==> src/rtl/bp_pkg.sv <==
// Shared types and helpers for the branch predictor: counter encodings,
// default geometry, BTB entry layout and the saturating counter update.
package bp_pkg;

  localparam int BP_PC_BITS  = 12;
  localparam int BP_ENTRIES  = 16;
  localparam int BP_IDX_BITS = $clog2(BP_ENTRIES);
  localparam int BP_TAG_BITS = BP_PC_BITS - BP_IDX_BITS - 2;

  localparam logic [1:0] CTR_SNT = 2'b00;
  localparam logic [1:0] CTR_WNT = 2'b01;
  localparam logic [1:0] CTR_WT  = 2'b10;
  localparam logic [1:0] CTR_ST  = 2'b11;

  // Entry layout for the default geometry.
  typedef struct packed {
    logic                   valid;
    logic [BP_TAG_BITS-1:0] tag;
    logic [BP_PC_BITS-1:0]  target;
    logic [1:0]             ctr;
  } btb_entry_t;

  function automatic logic [1:0] sat_ctr_update(input logic [1:0] ctr,
                                                input logic       taken);
    sat_ctr_update = ctr;
    if (taken) begin
      if (ctr != CTR_ST) sat_ctr_update = ctr + 2'd1;
    end else begin
      if (ctr != CTR_SNT) sat_ctr_update = ctr - 2'd1;
    end
  endfunction

endpackage

==> src/rtl/branch_predictor_if.sv <==
// Fetch/EX-side bundle for the branch predictor; master is the pipeline,
// slave is the predictor.
interface branch_predictor_if
  import bp_pkg::*;
#(
  parameter int PC_BITS = BP_PC_BITS
);
  // No backpressure: EX_brn is the only qualifier and marks one resolved
  // branch per cycle; the predictor always accepts it and F_* is always valid.
  logic [PC_BITS-1:0] F_pc;
  logic               F_BP_taken;
  logic [PC_BITS-1:0] F_BP_target_pc;
  logic               EX_brn;
  logic [PC_BITS-1:0] EX_pc;
  logic               EX_true_taken;
  logic [PC_BITS-1:0] EX_target_pc;
  logic               EX_taken;
  logic [31:0]        BP_branch_cnt;
  logic [31:0]        BP_mispredict_cnt;

  modport master (
    output F_pc, EX_brn, EX_pc, EX_true_taken, EX_target_pc, EX_taken,
    input  F_BP_taken, F_BP_target_pc, BP_branch_cnt, BP_mispredict_cnt
  );

  modport slave (
    input  F_pc, EX_brn, EX_pc, EX_true_taken, EX_target_pc, EX_taken,
    output F_BP_taken, F_BP_target_pc, BP_branch_cnt, BP_mispredict_cnt
  );
endinterface

==> src/rtl/bp_sat_ctr.sv <==
// Next-state logic for a 2-bit saturating direction counter.
module bp_sat_ctr
  import bp_pkg::*;
(
  input  logic [1:0] ctr,
  input  logic       taken,
  output logic [1:0] ctr_next
);

  assign ctr_next = sat_ctr_update(ctr, taken);

endmodule

==> src/rtl/branch_predictor.sv <==
// Direct-mapped BTB with 2-bit counters; zero-latency lookup, trained from EX.
// Optional resolved-branch / mispredict statistics under `BP_STATS_EN.
module branch_predictor
  import bp_pkg::*;
#(
  parameter int PC_BITS = BP_PC_BITS,
  parameter int ENTRIES = BP_ENTRIES
) (
  input logic               clk,
  input logic               rst,
  branch_predictor_if.slave bp
);

  localparam int IDX_BITS = $clog2(ENTRIES);
  localparam int TAG_BITS = PC_BITS - IDX_BITS - 2;

  typedef struct packed {
    logic                valid;
    logic [TAG_BITS-1:0] tag;
    logic [PC_BITS-1:0]  target;
    logic [1:0]          ctr;
  } entry_t;

  entry_t table_q [ENTRIES];

  // Lookup reads only flopped state, so an update in the same cycle is not
  // visible until the next one.
  logic [IDX_BITS-1:0] f_idx;
  logic [TAG_BITS-1:0] f_tag;
  logic                f_hit;
  logic                f_pred_taken;

  assign f_idx        = bp.F_pc[IDX_BITS+1:2];
  assign f_tag        = bp.F_pc[PC_BITS-1:IDX_BITS+2];
  assign f_hit        = table_q[f_idx].valid && (table_q[f_idx].tag == f_tag);
  assign f_pred_taken = f_hit && table_q[f_idx].ctr[1];

  assign bp.F_BP_taken     = f_pred_taken;
  assign bp.F_BP_target_pc = f_pred_taken ? table_q[f_idx].target
                                          : bp.F_pc + PC_BITS'(4);

  logic [IDX_BITS-1:0] ex_idx;
  logic [TAG_BITS-1:0] ex_tag;
  logic                ex_hit;
  logic [1:0]          ctr_upd;

  assign ex_idx = bp.EX_pc[IDX_BITS+1:2];
  assign ex_tag = bp.EX_pc[PC_BITS-1:IDX_BITS+2];
  assign ex_hit = table_q[ex_idx].valid && (table_q[ex_idx].tag == ex_tag);

  bp_sat_ctr u_sat_ctr (
    .ctr      (table_q[ex_idx].ctr),
    .taken    (bp.EX_true_taken),
    .ctr_next (ctr_upd)
  );

  // Training ignores EX_taken: a flushed branch still resolved for real.
  always_ff @(posedge clk) begin
    if (rst) begin
      for (int i = 0; i < ENTRIES; i++) begin
        table_q[i] <= '{valid: 1'b0, tag: '0, target: '0, ctr: CTR_WNT};
      end
    end else if (bp.EX_brn) begin
      if (ex_hit) begin
        table_q[ex_idx].ctr <= ctr_upd;
        if (bp.EX_true_taken) table_q[ex_idx].target <= bp.EX_target_pc;
      end else if (bp.EX_true_taken) begin
        table_q[ex_idx] <= '{valid: 1'b1, tag: ex_tag,
                             target: bp.EX_target_pc, ctr: CTR_WT};
      end
    end
  end

`ifdef BP_STATS_EN
  logic [31:0] branch_cnt_q;
  logic [31:0] mispredict_cnt_q;

  always_ff @(posedge clk) begin
    if (rst) begin
      branch_cnt_q     <= '0;
      mispredict_cnt_q <= '0;
    end else if (bp.EX_brn) begin
      if (branch_cnt_q != 32'hFFFF_FFFF) branch_cnt_q <= branch_cnt_q + 32'd1;
      if (bp.EX_taken && (mispredict_cnt_q != 32'hFFFF_FFFF))
        mispredict_cnt_q <= mispredict_cnt_q + 32'd1;
    end
  end

  assign bp.BP_branch_cnt     = branch_cnt_q;
  assign bp.BP_mispredict_cnt = mispredict_cnt_q;
`else
  assign bp.BP_branch_cnt     = '0;
  assign bp.BP_mispredict_cnt = '0;
`endif

  // Byte-offset bits never select an entry; EX_taken only feeds the stats.
  logic unused_ok;
  assign unused_ok = ^{bp.EX_pc[1:0], bp.EX_taken};

endmodule

==> src/flat_wrapper.sv <==
// flat-port wrapper written by rule: the top's interface ports become plain ports
module branch_predictor_flat import bp_pkg::*;
#(
  parameter int PC_BITS = BP_PC_BITS,
  parameter int ENTRIES = BP_ENTRIES
)
  (clk, rst, bp_F_pc, bp_EX_brn, bp_EX_pc, bp_EX_true_taken, bp_EX_target_pc, bp_EX_taken, bp_F_BP_taken, bp_F_BP_target_pc, bp_BP_branch_cnt, bp_BP_mispredict_cnt);
  branch_predictor_if #(.PC_BITS(PC_BITS)) bp_i ();
  input logic clk;
  input logic rst;
  input wire logic [$bits(bp_i.F_pc)-1:0] bp_F_pc;
  input wire logic [$bits(bp_i.EX_brn)-1:0] bp_EX_brn;
  input wire logic [$bits(bp_i.EX_pc)-1:0] bp_EX_pc;
  input wire logic [$bits(bp_i.EX_true_taken)-1:0] bp_EX_true_taken;
  input wire logic [$bits(bp_i.EX_target_pc)-1:0] bp_EX_target_pc;
  input wire logic [$bits(bp_i.EX_taken)-1:0] bp_EX_taken;
  output wire logic [$bits(bp_i.F_BP_taken)-1:0] bp_F_BP_taken;
  output wire logic [$bits(bp_i.F_BP_target_pc)-1:0] bp_F_BP_target_pc;
  output wire logic [$bits(bp_i.BP_branch_cnt)-1:0] bp_BP_branch_cnt;
  output wire logic [$bits(bp_i.BP_mispredict_cnt)-1:0] bp_BP_mispredict_cnt;
  assign bp_i.F_pc = bp_F_pc;
  assign bp_i.EX_brn = bp_EX_brn;
  assign bp_i.EX_pc = bp_EX_pc;
  assign bp_i.EX_true_taken = bp_EX_true_taken;
  assign bp_i.EX_target_pc = bp_EX_target_pc;
  assign bp_i.EX_taken = bp_EX_taken;
  assign bp_F_BP_taken = bp_i.F_BP_taken;
  assign bp_F_BP_target_pc = bp_i.F_BP_target_pc;
  assign bp_BP_branch_cnt = bp_i.BP_branch_cnt;
  assign bp_BP_mispredict_cnt = bp_i.BP_mispredict_cnt;
  branch_predictor #(.PC_BITS(PC_BITS), .ENTRIES(ENTRIES)) u_core (.clk(clk), .rst(rst), .bp(bp_i));
endmodule
==> config.mk <==
export PLATFORM = asap7
export DESIGN_NAME = branch_predictor_flat
export DESIGN_NICKNAME = d
export VERILOG_FILES = /design/src/rtl/bp_pkg.sv /design/src/rtl/branch_predictor_if.sv /design/src/rtl/bp_sat_ctr.sv /design/src/rtl/branch_predictor.sv /design/src/flat_wrapper.sv
export SDC_FILE = /design/constraint.sdc
export NUM_CORES = 1
export LEC_CHECK = 0
export BUFFER_PORTS_ARGS = -buffer_cell BUFx3_ASAP7_75t_R
export CORE_MARGIN = 1
export CORE_UTILIZATION = 65
export CORNER = TC
export CTS_CLUSTER_DIAMETER = 20
export DETAILED_ROUTE_END_ITERATION = 12
export PLACE_DENSITY_LB_ADDON = 0.15
export SYNTH_ARGS = -nofsm -noshare
export SYNTH_HDL_FRONTEND = slang
export SYNTH_SLANG_ARGS = --single-unit
==> constraint.sdc <==
# times in ps, capacitances in fF
create_clock -name clk -period 650 [get_ports clk]
set_clock_uncertainty 15 [all_clocks]
set_input_delay 65 -clock clk [delete_from_list [all_inputs] [get_ports clk]]
set_output_delay 65 -clock clk [all_outputs]
set_load 0.5 [all_outputs]
=== After elaboration in Yosys (flattened, before gate mapping) ===
Memories as Yosys holds them, arrays and structs flattened.
Index checks and enable logic that the tools add are counted.

* Order comparisons: 0
* Multiplexer cells: 24
* Shifts and indexed selects: 0
* Div/mod/pow operators: 0
* Eq/ne operators: 3
* $add $sub $neg: 3
* Bitwise operators: 2
* $mul: 0
* Reductions and logical operators: 5

{| class="wikitable"
|+ Operators by type and width
! operator !! count
|-
| 12-bit two-way mux || 2
|-
| 21-bit two-way mux || 1
|-
| 21-bit OR reduction || 1
|-
| 1-bit two-way mux || 15
|-
| 12-bit by 3-bit adder with 12-bit output (second input constant) || 1
|-
| 6-bit == test || 2
|-
| 2-bit two-way mux || 4
|-
| 4-bit two-way mux || 1
|-
| 1-bit logical AND || 3
|-
| 3-bit two-way mux || 1
|-
| 2-bit by 1-bit adder with 2-bit output (second input constant) || 1
|-
| 2-bit != test (second input constant) || 1
|-
| 1-bit bitwise OR || 2
|-
| 2-bit nonzero test || 1
|-
| 2-bit by 1-bit subtractor with 2-bit output (second input constant) || 1
|}

* Input port bits: 41
* Latch bits: 0
* Memories kept: 1
* RAM bits: 336
* Word-level logic and storage cells: 38
* Bits in read-only memories: 0
* Output and inout bits: 77
* Bits in registers: 0

{| class="wikitable"
|+ Memory list
! memory !! depth !! bits a word !! rd ports !! clocked after memory_dff !! wr ports !! line !! RTL
|-
| u_core.table_q || 16 || 21 || 2 || 0 || 16 || branch_predictor.sv:24 || <nowiki>entry_t table_q [ENTRIES];</nowiki>
|}

=== Longest topological paths before layout ===
Gate-level depths: netlist of run 1.
An unclocked memory read counts as a cell.

* Word-level depth: 10
* Depth in mapped cells: 14
* Mapped depth without buffers: 9

=== Cells and area by module ===
A second synthesis of run 1 with hierarchy kept.

* Cells, all modules: 2325
* Area total of the unflattened synthesis: 298.977 um2

{| class="wikitable"
|+ Modules (own cells, without submodules)
! module !! instances !! area each (um2) !! cells each !! seq. area each (um2)
|-
| branch_predictor || 1 || 298.657 || 2322 || 97.978
|-
| bp_sat_ctr || 1 || 0.321 || 3 || 0.000
|}

=== Worst setup path before layout of run 1 ===
No wires, ideal clock.

* Kind: input-to-output
* From: in bp_F_pc[2]
* To: out bp_F_BP_target_pc[10]
* Required time: 570.0 ps
* Path buffers: 3
* Arrival time: 420.3 ps
* Stages on the path: 11
* Path slack: 149.7 ps
* Cells stage by stage: BUFx3 > BUFx2 > OA211x2 > OR3x1 > OA211x2 > OR3x1 > AO222x2 > OR4x1 > BUFx3 > OR3x1 > OA21x2

* Cells in the longest elaborated chain, start to end: 5
* Elaborated cells on any way between the ends: 6
* Those cells by class: 1 x add/sub; 1 x eq/ne; 1 x mux; 2 x reduce/logical; 1 x memory

{| class="wikitable"
|+ RTL lines
! element !! line !! RTL
|-
| from (decl) || flat_wrapper.sv:11 || <nowiki>input wire logic [$bits(bp_i.F_pc)-1:0] bp_F_pc;</nowiki>
|-
| memory 16 x 21 bit || -- ||
|-
| 6-bit == test || branch_predictor.sv:35 || <nowiki>assign f_hit = table_q[f_idx].valid && (table_q[f_idx].tag == f_tag);</nowiki>
|-
| 1-bit logical AND || branch_predictor.sv:35 ||
|-
| 1-bit logical AND || branch_predictor.sv:36 || <nowiki>assign f_pred_taken = f_hit && table_q[f_idx].ctr[1];</nowiki>
|-
| 12-bit two-way mux * || branch_predictor.sv:39 || <nowiki>assign bp.F_BP_target_pc = f_pred_taken ? table_q[f_idx].target</nowiki>
|-
| to (decl) || flat_wrapper.sv:18 || <nowiki>output wire logic [$bits(bp_i.F_BP_target_pc)-1:0] bp_F_BP_target_pc;</nowiki>
|}

Mark *: on every way between the ends. The rest lies on a longest branch, timed or not.

=== Worst setup path after layout of run 1 ===
* From: in bp_F_pc[2]
* To: out bp_F_BP_target_pc[11]

The elaborated chain is that of the path after synthesis.

==> flow_metrics.tcl, run 1 <==
set metrics [dict create \
    core_um2 427 \
    synthesis.area_um2 283 \
    synth_top_area_cell "DFFHQNx1" \
    io_buffers 50 \
    holdWs_ps 7.26 \
    yosysSeqAreaShare_pct 34.6 \
    synth_most_common_cell "AO21x1" \
    htreeDepth 2 \
    setup_viol 0 \
    cp-start-kind "input port" \
    routed_wl_um 6890 \
    dr.pass1.iters 4 \
    first_global_vias 19300 \
    drive_gt1_share_pct 22.2 \
    seqPwrFrac_pct 48.0 \
    rr_startpoint "u_core.table_q[11][15]" \
    dieArea_um2 523 \
    wl_per_cell_um 2.61 \
    worstSetupPathType "input port to output port" \
    insertion_delay_ps 106 \
    ys_types 35 \
    start_util_pct 66.4 \
    intPower_mw 0.978 \
    grt-ovfl-total 0 \
    required_ps 570 \
    grtUsageTotal_pct 15.4 \
    place.gp.congestion 0.607 \
    drc 0 \
    place_area_um2 278 \
    finalHoldViolCount 0 \
    p_switching_mw 0.327 \
    drtIter0Drc 518 \
    fin_crit_sh_pct 93.6 \
    reg2reg_to "u_core.table_q[6][0]" \
    critPathArrivalTime_ps 528 \
    p_comb_share_pct 12.8 \
    syn_area_per_cell_um2 0.113 \
    vdd_drop_max_mv 2.26 \
    cp-startpoint "bp_F_pc[2]" \
    clkSlewWorstSetupHoldPaths_ps 15 \
    synth_commonest_cells "387 x AO21x1, 336 x DFFHQNx1, 303 x INVx1" \
    grt_max_degree 105 \
    worst-path-max-fanout 104 \
    leakagePower_nw 271 \
    worst-r2r-setup-slack_ps 143 \
    synth.area.top_cells "DFFHQNx1 35%, AO21x1 12%, OR3x1 8.7%, BUFx2 6.8%, OA211x2 6.2%" \
    cts_buffers 42 \
    nets 2505 \
    cts_num_sinks 336 \
    hold_depth 4 \
    row_count 76 \
    fillCellCount 2324 \
    finalSetupTns_ps 0 \
    min_period_ps 608 \
    end_kind "output port" \
    largest-register "u_core.table_q" \
    r2r_cells 10 \
    grt_pass1_wl_um 10400 \
    relSlewSlack_pct 3.30 \
    slew_violations 0 \
    vias 21900 \
    hold_class "input port to register" \
    synthFlopType "DFFHQNx1" \
    cts_tree "done" \
    num_antenna_cells 0 \
    fmax_mhz 1640 \
    crit_end "bp_F_BP_target_pc[11]" \
    reg_top3 "u_core.table_q: 336 flops" \
    ant_nets 0 \
    dieWidth_um 22.9 \
    outcome "finished, final reports clean" \
    cts.repair.resized 0 \
    boundaryPins 118 \
    maxCapViolCount 0 \
    root_buffer "BUFx4" \
    synth_async_sr_flop_share_pct 0 \
    dp_hpwl_um 4240 \
    final_core_utilization_pct 68.1 \
    ys_warn_count 1 \
    ys_ff_latch 336 \
    dieHeight_um 22.9 \
    avgViaCountPerCell 8.28 \
    post-synth-top-area-fraction_pct 34.6 \
    switching_share_pct 25.1 \
    power_density_nw_per_um2 4490 \
    syn_to_final_growth_pct 2.66 \
    cts_max_path_buffers 3 \
    netlist_instances 2514 \
    largest_reg_flops 336 \
    p_clk_share_pct 39.2 \
    rsz0062_at_grt "no" \
    worst-slew-pin-transition_ps 309 \
    postLayoutCellArea_um2 291 \
]
[worst min-delay path by stage]
stage | end | startpoint
5_1_grt | u_core.table_q[0][1] | bp_EX_brn
6_report | u_core.table_q[0][1] | bp_EX_brn
3_3_place_gp | u_core.table_q[12][20] | u_core.table_q[12][20]
3_5_place_dp | u_core.table_q[12][20] | u_core.table_q[12][20]
2_1_floorplan | u_core.table_q[12][20] | u_core.table_q[12][20]
4_1_cts | u_core.table_q[0][1] | bp_EX_brn
[final cells by class]
| cell class | instances | area (um2) | share of cell area [%] |
|---|---|---|---|
| tie cells | 64 | 2.80 | 0.963 |
| clock buffers | 71 | 10.1 | 3.48 |
| multi-input cells | 1588 | 150 | 51.7 |
| flip-flops and latches | 336 | 98.0 | 33.7 |
| repair buffers | 129 | 11.4 | 3.93 |
| well taps | 152 | 4.43 | 1.53 |
| clock inverters | 2 | 0.190 | 0.0652 |
| inverters | 303 | 13.3 | 4.58 |
[cells by family after synthesis]
family,count (synthesis),synth area share [%]
compound gates,713,25.5
fa+ha+maj,2,0.0927
other cells,1,0.0155
buf+inv,589,12.3
simple gates,861,26.8
flops,336,34.6
xor+xnor,12,0.680
[per-stage QoR]
step,std cells,power [mW],worst slack (ps)
after floorplan,2577,0.790,150
after global placement,2539,0.805,27.3
after detailed placement,2539,0.806,24.2
after global routing,2645,1.33,27.6
after CTS,2645,1.30,42.4
final,2645,1.31,41.5
[critical path, cell delays in order]
cell	delay [ps]
BUFx4	38
BUFx6f	40
BUFx6f	36
AND2x2	71
AND3x1	26
AND2x2	27
AND3x1	22
AND2x2	24
NAND2x1	12
XNOR2x2	35
OA21x2	25
BUFx3	19
[power by group through the flow]
stage / clock network, mW / registers, mW / logic, mW
global placement: 0 / 0.646 / 0.159
global route: 0.532 / 0.626 / 0.173
floorplan: 0 / 0.646 / 0.145
finish: 0.511 / 0.627 / 0.168
detailed placement: 0 / 0.646 / 0.160
CTS: 0.511 / 0.627 / 0.164
[metal layers]
| metal | wire length [um] | GRT usage, % | vias to the layer above |
|---|---|---|---|
| M5 | 179 | 3.09 | 2 |
| M3 | 3430 | 32.4 | 1754 |
| M7 | 0 | 0 | - |
| M6 | 0 | 0 | 0 |
| M2 | 2300 | 35.1 | 11700 |
| M1 | - | - | 8208 |
| M4 | 982 | 3.88 | 196 |
[repair_timing]
action                                  CTS  global route
hold endpoints to repair                289             0
setup buffers                             0             0
hold buffers                             33             0
endpoints found under the setup margin    0             0
[cells in the final DEF, fill, tap and decap left out, types with 64 or more instances in the layout]
| master | netlist | final |
|---|---|---|
| AND3x1 | 137 | 137 |
| DFFHQNx1 | 336 | 336 |
| AO21x1 | 387 | 387 |
| NAND2x1 | 173 | 173 |
| OA211x2 | 151 | 151 |
| AND2x2 | 109 | 109 |
| OR3x1 | 282 | 282 |
| INVx1 | 303 | 301 |
| BUFx3 | 15 | 86 |
| NOR2x1 | 121 | 121 |
| TIELOx1 | 1 | 64 |
Power figures use the tool's default switching activity.
==> run 2, diff against run 1 <==
ABC_AREA = 1   (was not set)
==> run 2 against run 1 <==
Final cell count down 6.4%. Fmax increased by 0.86%. Area after synthesis increased by 0.59%. Synthesized cell count down 6.9%. Sequential share of layout area about the same. Combinational power is essentially flat. Largest cell class unchanged. Critical path depth shrank 1. Total power grew 0.62%. Non-clock buffer count fell by 27. Clock-buffer cell count shrank 4. Die area increased by 0.53%. Sequential power is essentially flat.
==> flow_metrics.tcl, run 2 <==
set metrics [dict create \
    clkSlewWorstSetupHoldPaths_ps 15 \
    wl_m3_um 3260 \
    worst-path-max-fanout 34 \
    netlist_instances 2340 \
    final_cell_mix "370 x INVx1, 336 x DFFHQNx1, 231 x OAI21x1" \
    boundaryPins 118 \
    intPower_mw 0.970 \
    cts_max_path_buffers 3 \
    grt_pass1_wl_um 10100 \
    place_inst 2377 \
    power_density_nw_per_um2 4520 \
    min_period_ps 603 \
    start_util_pct 65.5 \
    insertion_delay_ps 106 \
    relSlewSlack_pct 27.7 \
    synth_most_common_cell "INVx1" \
    end_kind "output port" \
    largest_reg_flops 336 \
    place.gp.congestion 0.590 \
    cts_num_sinks 336 \
    nets 2336 \
    fmax_mhz 1660 \
    p_clk_share_pct 39.4 \
    dr.pass1.iters 5 \
    synthesis.area_um2 285 \
    rr_startpoint "u_core.table_q[12][16]" \
    num_antenna_cells 0 \
    maxCapViolCount 0 \
    final_cells 2475 \
    leakagePower_nw 253 \
    io_buffers 50 \
    htreeDepth 2 \
    cts_setup_buffers 0 \
    drc 0 \
    cp-start-kind "input port" \
    critPathMaxStageDelay_ps 102 \
    synth.area.top_cells "DFFHQNx1 34%, OAI21x1 9.5%, AO32x1 7.9%, NAND2x1 6.4%, INVx1 5.7%" \
    finalHoldViolCount 0 \
    cts_buffers 41 \
    syn_to_final_growth_pct 2.11 \
    r2r_cells 15 \
    ant_nets 0 \
    dr_wl_m4_um 1000 \
    seqPwrFrac_pct 47.6 \
    p_switching_mw 0.344 \
    p_comb_share_pct 12.9 \
    ys_types 42 \
    reg2reg_to "u_core.table_q[4][1]" \
    synth_async_sr_flop_share_pct 0 \
    layout_commonest_cell "INVx1" \
    switching_share_pct 26.2 \
    slowest_stage "AOI211x1" \
    vdd_drop_max_mv 2.05 \
    yosysSeqAreaShare_pct 34.4 \
    synthFlopType "DFFHQNx1" \
    path_delay_family "compound AO/OA/AOI/OAI gates" \
    dieHeight_um 22.9 \
    critPathArrivalTime_ps 523 \
    post-synth-top-area-fraction_pct 34.4 \
    dp_hpwl_um 4420 \
    setup_viol 0 \
    vias 20900 \
    worst-slew-pin-transition_ps 231 \
    fin_crit_sh_pct 92.8 \
    cp_num_buf_inv 3 \
    hold_class "input port to register" \
    drive_gt1_share_pct 18.4 \
    worst-r2r-setup-slack_ps 192 \
    wl_per_cell_um 2.75 \
    syn_area_per_cell_um2 0.122 \
    slew_violations 0 \
    ys_ff_latch 336 \
    first_global_vias 18400 \
    avgViaCountPerCell 8.43 \
    ys_warn_count 1 \
    cts_tree "done" \
    fillCellCount 2341 \
    drtIter0Drc 571 \
    m2_length_um 2380 \
    largest-register "u_core.table_q" \
    total_power_mw 1.31 \
    path_cells "BUFx3, AND2x4, INVx1, OA22x2, AO21x1, NAND3x1, AO21x1, AOI211x1, NAND3x1, NAND2x1, BUFx3" \
    synth_commonest_cells "370 x INVx1, 336 x DFFHQNx1, 231 x OAI21x1" \
    grtUsageTotal_pct 15.2 \
    worstSetupPathType "input port to output port" \
    root_buffer "BUFx4" \
    dieArea_um2 526 \
    core_um2 434 \
    holdPathEnd "u_core.table_q[7][6]" \
    grt_max_degree 139 \
    dieWidth_um 22.9 \
    outcome "finished, final reports clean" \
    finalSetupTns_ps 0 \
    rsz0062_at_grt "no" \
    min_from "bp_EX_target_pc[4]" \
    hold_depth 3 \
    routed_wl_um 6800 \
    grt-ovfl-total 0 \
    row_count 77 \
    synth_top_area_cell "DFFHQNx1" \
    reg_top3 "u_core.table_q: 336 flops" \
    required_ps 570 \
]
## run 2: cell count changes in the layout (fill, tap and decap cells not counted), moves of 125 or more
cell     before  now
OA211x2     151    7
AO32x1        5  194
OR3x1       282   23
OAI21x1      59  231
AND3x1      137   12
AO21x1      387   72
## run 2: worst max path at each step
stage,from,endpoint,slack [ps],cells past startpoint
finish,bp_F_pc[3],bp_F_BP_target_pc[10],47,11
CTS,bp_F_pc[3],bp_F_BP_target_pc[10],56,11
global placement,bp_F_pc[3],bp_F_BP_target_pc[8],62,11
floorplan,bp_F_pc[3],bp_F_BP_target_pc[8],200,14
detailed placement,bp_F_pc[3],bp_F_BP_target_pc[10],57,11
global route,bp_F_pc[3],bp_F_BP_target_pc[10],35,11
## run 2: what timing repair did
item / in CTS / in global routing
hold buffers: 21 / 8
hold endpoints to repair: 245 / 18
resized for setup: 0 / 0
## run 2: stage by stage
stage | instance area, um2 | hold WS (ps) | utilization (%) | setup slack [ps]
finish | 291 | 4.38 | 66.9 | 46.7
detailed placement | 278 | 36.6 | 64.0 | 56.7
global route | 291 | 0.0525 | 66.9 | 35.2
floorplan | 288 | 35.1 | - | 200
global placement | 278 | 36.3 | 64.0 | 61.7
CTS | 290 | 0.333 | 66.8 | 56.0
## run 2: logic make-up (layout without fill, tap and decap cells)
group | Yosys count | in the layout | synth area share, %
simple gates | 524 | 524 | 18.1
xor+xnor | 10 | 10 | 0.563
flops | 336 | 336 | 34.4
buf+inv | 633 | 551 | 13.2
compound gates | 836 | 836 | 33.8
other cells | 1 | 64 | 0.0154
## run 2: routing by layer
layer | global-route usage, % | share of wire [%] | up-vias
M6 | 0 | 0 | 0
M1 | - | - | 7686
M7 | 0 | 0 | -
M4 | 3.61 | 15 | 161
M3 | 30.6 | 48 | 1664
M5 | 2.50 | 2.3 | 0
M2 | 37.2 | 35 | 11400
## run 2: cell type report
class	count	area (um2)	share of cell area [%]
clock buffer	67	10.2	3.51
clock inverter	2	0.219	0.0752
tap	154	4.49	1.54
multi-input combinational	1370	149	51.3
inverter	380	16.8	5.79
timing repair buffer	102	9.08	3.12
sequential	336	98.0	33.7
tie	64	2.80	0.963
## run 2: worst register-to-register path, stage by stage, from the launching register on
cell and delay, ps:
DFFHQNx1 65, NOR2x1 21, OAI21x1 22, AOI21x1 21
INVx1 16, NAND2x1 15, OAI21x1 16, NAND2x1 13
NAND2x1 19, NOR2x2 23, NAND2x2 20, BUFx3 55
AOI21x1 58, AOI21x1 30, NAND2x1 18, NAND2x1 14
## run 2: power by group through the flow
stage | registers, mW | clock network (mW) | logic [mW]
3_5_place_dp | 0.645 | 0 | 0.164
3_3_place_gp | 0.645 | 0 | 0.163
4_1_cts | 0.626 | 0.517 | 0.166
5_1_grt | 0.625 | 0.537 | 0.176
6_report | 0.626 | 0.518 | 0.170
2_1_floorplan | 0.645 | 0 | 0.149
